### src/rtl/mem_scan_pkg.sv
// rtl/mem_scan_pkg.sv - shared state encoding, sizes and init pattern for the memory scan sequencer
package mem_scan_pkg;

  typedef enum logic [1:0] {
    ST_IDLE  = 2'd0,
    ST_INIT  = 2'd1,
    ST_SCAN  = 2'd2,
    ST_PAUSE = 2'd3
  } scan_state_e;

  localparam int NUM_WORDS = 64;
  localparam int NUM_BYTES = 4;

  // Byte k of the identity word carries its own lane number above the word address.
  function automatic logic [31:0] init_word(input logic [5:0] addr, input logic [31:0] seed);
    logic [31:0] w;
    w = '0;
    for (int k = 0; k < NUM_BYTES; k++) begin
      w[8*k +: 8] = {2'(k), addr};
    end
    return w ^ seed;
  endfunction

endpackage

### src/rtl/mem_scan_pos.sv
// rtl/mem_scan_pos.sv - (word address, byte select) position counter, byte-minor order
module mem_scan_pos #(
  parameter int ADDR_W = 6
) (
  input  logic              clk,
  input  logic              rst_n,
  input  logic              clear,
  input  logic              adv_byte,
  input  logic              adv_word,
  output logic [ADDR_W-1:0] addr,
  output logic [1:0]        cs,
  output logic              last_pos
);

  always_ff @(posedge clk or negedge rst_n) begin
    if (!rst_n) begin
      addr <= '0;
      cs   <= '0;
    end else if (clear) begin
      addr <= '0;
      cs   <= '0;
    end else if (adv_word) begin
      addr <= addr + 1'b1;
      cs   <= '0;
    end else if (adv_byte) begin
      // The CS carry rolls straight into the word address.
      {addr, cs} <= {addr, cs} + 1'b1;
    end
  end

  assign last_pos = (&addr) & (&cs);

endmodule

### src/rtl/mem_scan_ctrl.sv
// rtl/mem_scan_ctrl.sv - scan sequencer top; optional memory pre-fill under MEM_SCAN_INIT_EN
import mem_scan_pkg::*;

module mem_scan_ctrl #(
  parameter int          ADDR_W       = 6,
  parameter int          DATA_W       = 32,
  parameter int          DWELL_CYCLES = 4,
  parameter logic [31:0] INIT_SEED    = 32'h0000_0000
) (
  input  logic              Clk,
  input  logic              Rst_n,
  input  logic              Start,
  input  logic              Init_Req,
  input  logic              Pause,
  input  logic              Step,
  output logic [ADDR_W-1:0] Mem_Addr,
  output logic [1:0]        CS,
  output logic              Mem_Write,
  output logic [DATA_W-1:0] Mem_Wdata,
  output logic              Busy,
  output logic              Done
);

  localparam int CNT_W = (DWELL_CYCLES > 1) ? $clog2(DWELL_CYCLES) : 1;
  localparam logic [CNT_W-1:0] CNT_LAST = CNT_W'(DWELL_CYCLES - 1);

  scan_state_e      state_q, state_d;
  logic [CNT_W-1:0] cnt_q, cnt_d;
  logic             clr, adv_byte, adv_word, last_pos, done_d;

  mem_scan_pos #(.ADDR_W(ADDR_W)) u_pos (
    .clk      (Clk),
    .rst_n    (Rst_n),
    .clear    (clr),
    .adv_byte (adv_byte),
    .adv_word (adv_word),
    .addr     (Mem_Addr),
    .cs       (CS),
    .last_pos (last_pos)
  );

  always_comb begin
    state_d  = state_q;
    cnt_d    = cnt_q;
    clr      = 1'b0;
    adv_byte = 1'b0;
    adv_word = 1'b0;
    done_d   = 1'b0;
    case (state_q)
      ST_IDLE: begin
        if (Start) begin
          clr   = 1'b1;
          cnt_d = '0;
`ifdef MEM_SCAN_INIT_EN
          state_d = Init_Req ? ST_INIT : ST_SCAN;
`else
          state_d = ST_SCAN;
`endif
        end
      end
`ifdef MEM_SCAN_INIT_EN
      ST_INIT: begin
        if (&Mem_Addr) begin
          clr     = 1'b1;
          state_d = ST_SCAN;
        end else begin
          adv_word = 1'b1;
        end
      end
`endif
      ST_SCAN: begin
        // Pause takes priority over a dwell expiry in the same cycle.
        if (Pause) begin
          state_d = ST_PAUSE;
        end else if (cnt_q == CNT_LAST) begin
          cnt_d = '0;
          if (last_pos) begin
            done_d  = 1'b1;
            clr     = 1'b1;
            state_d = ST_IDLE;
          end else begin
            adv_byte = 1'b1;
          end
        end else begin
          cnt_d = cnt_q + 1'b1;
        end
      end
      ST_PAUSE: begin
        if (Step) begin
          cnt_d = '0;
          if (last_pos) begin
            done_d  = 1'b1;
            clr     = 1'b1;
            state_d = ST_IDLE;
          end else begin
            adv_byte = 1'b1;
            if (!Pause) state_d = ST_SCAN;
          end
        end else if (!Pause) begin
          state_d = ST_SCAN;
        end
      end
      default: state_d = ST_IDLE;
    endcase
  end

  always_ff @(posedge Clk or negedge Rst_n) begin
    if (!Rst_n) begin
      state_q <= ST_IDLE;
      cnt_q   <= '0;
      Busy    <= 1'b0;
      Done    <= 1'b0;
    end else begin
      state_q <= state_d;
      cnt_q   <= cnt_d;
      Busy    <= (state_d != ST_IDLE);
      Done    <= done_d;
    end
  end

`ifdef MEM_SCAN_INIT_EN
  logic [ADDR_W-1:0] wr_addr_d;

  // Write data is registered alongside the address it belongs to.
  assign wr_addr_d = (state_q == ST_INIT) ? Mem_Addr + 1'b1 : '0;

  always_ff @(posedge Clk or negedge Rst_n) begin
    if (!Rst_n) begin
      Mem_Write <= 1'b0;
      Mem_Wdata <= '0;
    end else begin
      Mem_Write <= (state_d == ST_INIT);
      Mem_Wdata <= (state_d == ST_INIT) ? DATA_W'(init_word(6'(wr_addr_d), INIT_SEED)) : '0;
    end
  end
`else
  logic unused_init;

  assign unused_init = Init_Req ^ (^INIT_SEED);
  assign Mem_Write   = 1'b0;
  assign Mem_Wdata   = '0;
`endif

endmodule

### config.mk
export PLATFORM = asap7
export DESIGN_NAME = mem_scan_ctrl
export DESIGN_NICKNAME = d
export VERILOG_FILES = /design/src/rtl/mem_scan_pkg.sv /design/src/rtl/mem_scan_pos.sv /design/src/rtl/mem_scan_ctrl.sv
export SDC_FILE = /design/constraint.sdc
export NUM_CORES = 1
export LEC_CHECK = 0
export BUFFER_PORTS_ARGS = -buffer_cell BUFx4_ASAP7_75t_R
export CORE_MARGIN = 2
export CORE_UTILIZATION = 41
export CORNER = TC
export CTS_CLUSTER_DIAMETER = 20
export DETAILED_ROUTE_END_ITERATION = 10
export GPL_TIMING_DRIVEN = 1
export PLACE_DENSITY = 0.69
export SYNTH_ARGS = -nofsm -noshare
export SYNTH_HDL_FRONTEND = slang
export SYNTH_SLANG_ARGS = --single-unit
### constraint.sdc
# times in ps, capacitances in fF
create_clock -name Clk -period 410 [get_ports Clk]
set_input_delay 82 -clock Clk [delete_from_list [all_inputs] [get_ports Clk]]
set_output_delay 82 -clock Clk [all_outputs]
set_load 2 [all_outputs]
==> results of run 1 <==
[kinds of logic after synthesis]
family | Yosys count
compound gates | 26
buf+inv | 48
flops | 13
other cells | 2
simple gates | 17
[layer usage]
metal / track usage, % / wire, µm
M2: 6.87 / 90
M3: 7.71 / 132
M4: 1.99 / 25
M5: 1.06 / 17
M6: 0 / 0
M7: 0 / 0
[critical path, stage by stage (launching register included)]
cell and delay, ps:
DFFASRHQNx1 82, OR4x2 59, OR5x1 64, AND2x4 29, OR2x2 27, OA211x2 39
[layout by cell type (no fill, tap or decap), drive strengths merged, types with 4 or more instances in the layout]
master     netlist  final
TIEHI            1     13
AO21             6      6
OA21             7      7
INV             14     14
OAI21            4      4
BUF             34     18
TIELO            1     33
OA211            5      5
OR3              5      5
DFFASRHQN       13     13
[registers in the layout, summed over array words and instances, names as in the netlist]
name,count
Done,1
u_pos.addr,6
u_pos.cs,2
cnt_q,2
state_q,1
Busy,1
[final cells by class]
| type | instances | share of cell area, % |
|---|---|---|
| flip-flops and latches | 13 | 32.6 |
| multi-input cells | 43 | 30.2 |
| tie cells | 46 | 13.3 |
| repair buffers | 14 | 9.44 |
| well taps | 40 | 7.71 |
| inverters | 14 | 4.05 |
| clock buffers | 4 | 2.79 |
[through the flow]
stage	utilization [%]	instances	instance area, µm²	total power, mW	setup WS, ps
after floorplan	-	150	14.7	0.119	126
after global routing	50.9	174	15.1	0.176	96.7
after global placement	49.5	170	14.7	0.138	114
after CTS	50.9	174	15.1	0.170	106
final	50.9	174	15.1	0.168	104
after detailed placement	49.5	170	14.7	0.140	110
[worst max path at each step]
stage | from | to | slack, ps | cells past startpoint
final | u_pos.cs[0]$_DFFE_PN0P_ | u_pos.addr[3]$_DFFE_PN0P_ | 104 | 5
after global routing | u_pos.cs[0]$_DFFE_PN0P_ | u_pos.addr[3]$_DFFE_PN0P_ | 97 | 5
after CTS | u_pos.cs[0]$_DFFE_PN0P_ | u_pos.addr[3]$_DFFE_PN0P_ | 106 | 5
after detailed placement | u_pos.cs[0]$_DFFE_PN0P_ | u_pos.addr[3]$_DFFE_PN0P_ | 110 | 5
after global placement | u_pos.cs[0]$_DFFE_PN0P_ | u_pos.addr[3]$_DFFE_PN0P_ | 114 | 5
after floorplan | u_pos.cs[0]$_DFFE_PN0P_ | u_pos.addr[3]$_DFFE_PN0P_ | 126 | 5
[power by group through the flow]
stage | registers, mW | clock network, mW | logic, mW
2_1_floorplan | 0.0651 | 0 | 0.0543
3_5_place_dp | 0.0674 | 0 | 0.0723
5_1_grt | 0.0675 | 0.0319 | 0.0766
6_report | 0.0662 | 0.0304 | 0.0716
4_1_cts | 0.0663 | 0.0311 | 0.0724
3_3_place_gp | 0.0669 | 0 | 0.0715
==> flow_summary.toml, run 1 <==
[status]
status = "complete, no violations"

[route]
drt_iter0_markers = 16
drtAntennaViolNets = 0
routedWlPerCell_um = 1.52
finalWirelength_um = 265
vias = 849
drt-vias-per-instance = 4.88
drtPass1Iterations = 2
drc = 0

[clock_tree]
hold_buffers = 0
insertion_delay_ps = 43
post_cts_resized = 0
clk_pin_slew_worst_paths_ps = 26
htree_levels = 1
cts_root_buf = "BUFx2"
cts_max_path_buffers = 2
post-cts-setup-buffer-count = 0
cts_tree = "done"
cts_num_sinks = 13
cts_inserted_buffers = 3

[synth]
synth_compound_area_share_pct = 23.0
synth_xor_area_share_pct = 0
synth_seq_area_share_pct = 38.7
yosys_warnings = 1
yosysTopAreaCell = "DFFASRHQNx1"
synthArstFlopShare_pct = 100
ys_ff_latch = 13
postSynthCellCount = 106
netlist_top_cells_count = "BUFx2, INVx1, DFFASRHQNx1"
synth_area_um2 = 12.7
ys.flop_type = "DFFASRHQNx1"
avgSynthCellArea_um2 = 0.120
synth_top_area_share_pct = 38.7
synth-adder-area-share_pct = 0
ys_types = 21
synth_most_common_cell = "BUFx2"
synth-simple-area-share_pct = 12.8
synth_comb_area_leader = "buffers and inverters"
yosys-top-cells-area = "DFFASRHQNx1, BUFx2, OA21x2"

[critical_path]
worstPathMaxFanout = 6
worstSetupPathType = "flip-flop to flip-flop"
crit_path_start_kind = "flip-flop"
worstPathRequired_ps = 448
critPathCaptureType = "flip-flop"
worstPathArrival_ps = 344
reg2reg_depth = 5
reg2reg_from = "u_pos.cs[0]$_DFFE_PN0P_"
reg2reg_slack_ps = 104
r2r_end = "u_pos.addr[3]$_DFFE_PN0P_"

[pwr]
intPower_uw = 108
power_leakage_nw = 9.14
swShare_pct = 36.1
comb_power_share_pct = 42.5
p_sw_uw = 60.7
clkPwrFrac_pct = 18.1
ir_worst_vdd_uv = 5040
power.density_nw_per_um2 = 11100
power_frac_seq_pct = 39.4

[final_layout]
antenna_cells = 0
multiInputGateArea_um2 = 4.56
seq_area_um2 = 4.93
area_delta_synth_final_pct = 18.8
drive_above_1_share_pct = 25.4
nets = 141
nFillCells = 191

[global_route]
grt_pass1_vias = 893
overflow = 0
grt_usage_pct = 3.64
grt_max_degree = 14
grt_pass1_wl_um = 424

[die]
num_rows = 20
io_pins = 49
start_util_pct = 42.8
die_h_um = 9.57
chipWidth_um = 9.57
die_area_um2 = 91.7
core_area_um2 = 29.7

[place]
dpl.hpwl_um = 234
gp_congestion = 0.486
placement.io_buffers = 14

[timing]
fmax_mhz = 3270
period_share_pct = 74.6
hold_violations = 0
drv_slew = 0
setup_viol = 0
rsz0062_at_grt = "false"
min_period_ps = 306
worst_pin_slew_ps = 89.3
hold_ws_ps = 36.7
skew_ps = 3.77
slew_headroom_pct = 72.1
fin_tns_setup_ps = 0

[min_path]
worstHoldPathType = "primary input to asynchronous set/reset pin"

[flow_run]
cap_violations = 0
Note: power is estimated with default switching activity, not from simulation.
==> run 2, diff against run 1 <==
- ABC_AREA: not set -> 1
- PLACE_DENSITY: 0.69 -> 0.7
- clock period: 410 -> 250 ps (I/O delays scaled with it)
==> run 2 against run 1 <==
Compared with the run above:
- sequential power rose by 78%
- worst hold slack got worse by 31 ps
- power grew 97%
- die area is 11% higher
- final cell count up 17%
- register-to-register slack got worse by 93 ps
- setup slack lost 93 ps
- synthesized cell count grew 21%
- clock-buffer cell count stayed put
- clock power increased by 17%
- first-iteration DRC count up 13%
- highest routed layer unchanged
==> flow_summary.toml, run 2 <==
[status]
status = "complete, no violations"

[final_layout]
layout_commonest_cell = "TIELOx1"
fin_cells = 204
largest_reg_flops = 6
area_delta_synth_final_pct = 19.3
reg_top3 = "u_pos.addr: 6 flops, cnt_q: 2 flops, u_pos.cs: 2 flops"
layout_common_cells = "TIELOx1, BUFx4, DFFASRHQNx1, TIEHIx1, INVx1"
drive_above_1_share_pct = 28.4
multiInputGateArea_um2 = 6.37
seq_area_um2 = 4.93
antenna_cells = 0
nets = 169
largest-register = "u_pos.addr"
nFillCells = 210

[synth]
postSynthCellCount = 128
yosys_warnings = 1
ys_ff_latch = 13
ys.flop_type = "DFFASRHQNx1"
yosysTopAreaCell = "DFFASRHQNx1"
ys_types = 23
synthArstFlopShare_pct = 100
synth_area_um2 = 15.1
netlist_top_cells_count = "BUFx2, INVx1, DFFASRHQNx1"
avgSynthCellArea_um2 = 0.118
synth_seq_area_share_pct = 32.7
synth_top_area_share_pct = 32.7
yosys-top-cells-area = "DFFASRHQNx1, BUFx2, NOR2x1"
synth_most_common_cell = "BUFx2"

[place]
gp_congestion = 0.504
placement.io_buffers = 14
dp_cells = 197
dpl.hpwl_um = 262

[pwr]
intPower_uw = 183
power_leakage_nw = 12.2
power.density_nw_per_um2 = 18400
clkPwrFrac_pct = 10.8
comb_power_share_pct = 53.7
p_sw_uw = 149
swShare_pct = 44.8
power_frac_seq_pct = 35.5
ir_worst_vdd_uv = 3400
finalPower_uw = 332

[clock_tree]
post_cts_resized = 0
cts_num_sinks = 13
cts_max_path_buffers = 2
insertion_delay_ps = 41
cts_root_buf = "BUFx2"
htree_levels = 1
cts_tree = "done"
cts_inserted_buffers = 3
hold_buffers = 0
post-cts-setup-buffer-count = 3
clk_pin_slew_worst_paths_ps = 24

[critical_path]
worstPathRequired_ps = 275
crit_buf_inv = 4
critPathCaptureType = "flip-flop"
reg2reg_from = "state_q[0]$_DFF_PN0_"
crit_path_start_kind = "flip-flop"
worstPathMaxFanout = 7
startpoint = "state_q[0]$_DFF_PN0_"
worstPathArrival_ps = 263
crit_path_top_delay_cell = "DFFASRHQNx1"
worstSetupPathType = "flip-flop to flip-flop"
crit_chain = "BUFx3, INVx2, NOR2x2, INVx2, OAI21x1, AOI21x1, BUFx3, OAI21x1, NOR2x1"
critPathMaxStageDelay_ps = 64
crit_family = "buffers and inverters"

[min_path]
worstHoldPathType = "primary input to asynchronous set/reset pin"

[timing]
skew_ps = 3.08
rsz0062_at_grt = "false"
period_share_pct = 95.4
setup_viol = 0
drv_slew = 0
fmax_mhz = 4190
hold_violations = 0
slew_headroom_pct = 84.2
worst_pin_slew_ps = 50.6
min_period_ps = 239

[die]
start_util_pct = 44.4
chipWidth_um = 10.1
die_area_um2 = 101
io_pins = 49
die_h_um = 10.1
num_rows = 21
core_area_um2 = 34.0

[route]
drt_iter0_markers = 18
drtPass1Iterations = 2
routedWlPerCell_um = 1.43
drtAntennaViolNets = 0
vias = 939
drt-vias-per-instance = 4.60
finalWirelength_um = 291
drc = 0

[global_route]
overflow = 0
grt_max_degree = 14
grt_pass1_wl_um = 471
grt_pass1_vias = 988
grt_usage_pct = 3.69

[flow_run]
cap_violations = 0
run 2: changes by cell type after synthesis, sizes merged, moves of 2 or more:
| cell | delta |
|---|---|
| AOI21 | +7 |
| NOR3 | +3 |
| AO21 | -2 |
| OR3 | -5 |
| INV | +9 |
| NAND2 | +6 |
| OA21 | -5 |
| OAI21 | +3 |
| NOR2 | +12 |
| OA211 | -5 |
run 2: layer usage:
layer  wire, µm  vias to the layer above  track usage (%)  part of all wire [%]
M1            -                      377                -                     -
M2           94                      473             6.59                    32
M3          148                       57             7.69                    51
M4           32                       32             2.45                    11
M5           15                        0             1.24                   5.2
M6            0                        0                0                     0
M7            0                        -                0                     0
run 2: worst reg2reg max path: cells and delay by family, from the launching register on:
| family | cells | stage delay, ps |
|---|---|---|
| AO/OA/AOI/OAI | 3 | 52 |
| buffers and inverters | 4 | 81 |
| flip-flops | 1 | 64 |
| AND/OR/NAND/NOR | 2 | 25 |
run 2: area by class of cell:
cell class	instances	share of cell area, %
well taps	42	6.80
repair buffers	20	11.2
flip-flops and latches	13	27.4
inverters	23	6.48
multi-input cells	56	35.4
clock buffers	4	1.62
tie cells	46	11.2
run 2: power by group through the flow:
stage	clock network, mW	logic, mW	registers [mW]
finish	0.0357	0.178	0.118
CTS	0.0369	0.180	0.118
global placement	0	0.172	0.122
detailed placement	0	0.174	0.123
global route	0.0394	0.189	0.120
floorplan	0	0.139	0.119
run 2: logic make-up after synthesis:
group / Yosys count / share of synthesized area, %
and+or+nand+nor: 32 / 23.6
DFF: 13 / 32.7
AOI/OAI and AO/OA: 23 / 17.6
other: 2 / 0.580
buffers and inverters: 57 / 24.5
xor gates and xnor gates: 1 / 1.06
run 2: path summary, 6_finish.rpt:
kind	to	slack [ps]	cells past startpoint
max in group asynchronous	state_q[0]$_DFF_PN0_	229	1
setup / recovery	u_pos.addr[0]$_DFFE_PN0P_	11	9
hold reg to reg	u_pos.addr[5]$_DFFE_PN0P_	60	1
hold / removal	u_pos.addr[0]$_DFFE_PN0P_	6	1
setup reg to reg	u_pos.addr[0]$_DFFE_PN0P_	11	9
min in group Clk	state_q[0]$_DFF_PN0_	41	3
run 2: through the flow:
stage | area (µm²) | worst slack (ps) | utilization [%] | TNS, ps | hold slack [ps]
6_report | 18.0 | 11.5 | 53.0 | 0 | 6.01
5_1_grt | 18.0 | 2.52 | 53.0 | 0 | 3.45
3_5_place_dp | 17.4 | -6.21 | 51.2 | -21.8 | 55.9
2_1_floorplan | 17.0 | 0.187 | - | 0 | 28.8
4_1_cts | 18.0 | 13.0 | 53.0 | 0 | 5.49
3_3_place_gp | 17.4 | -3.86 | 51.2 | -10.0 | 55.5
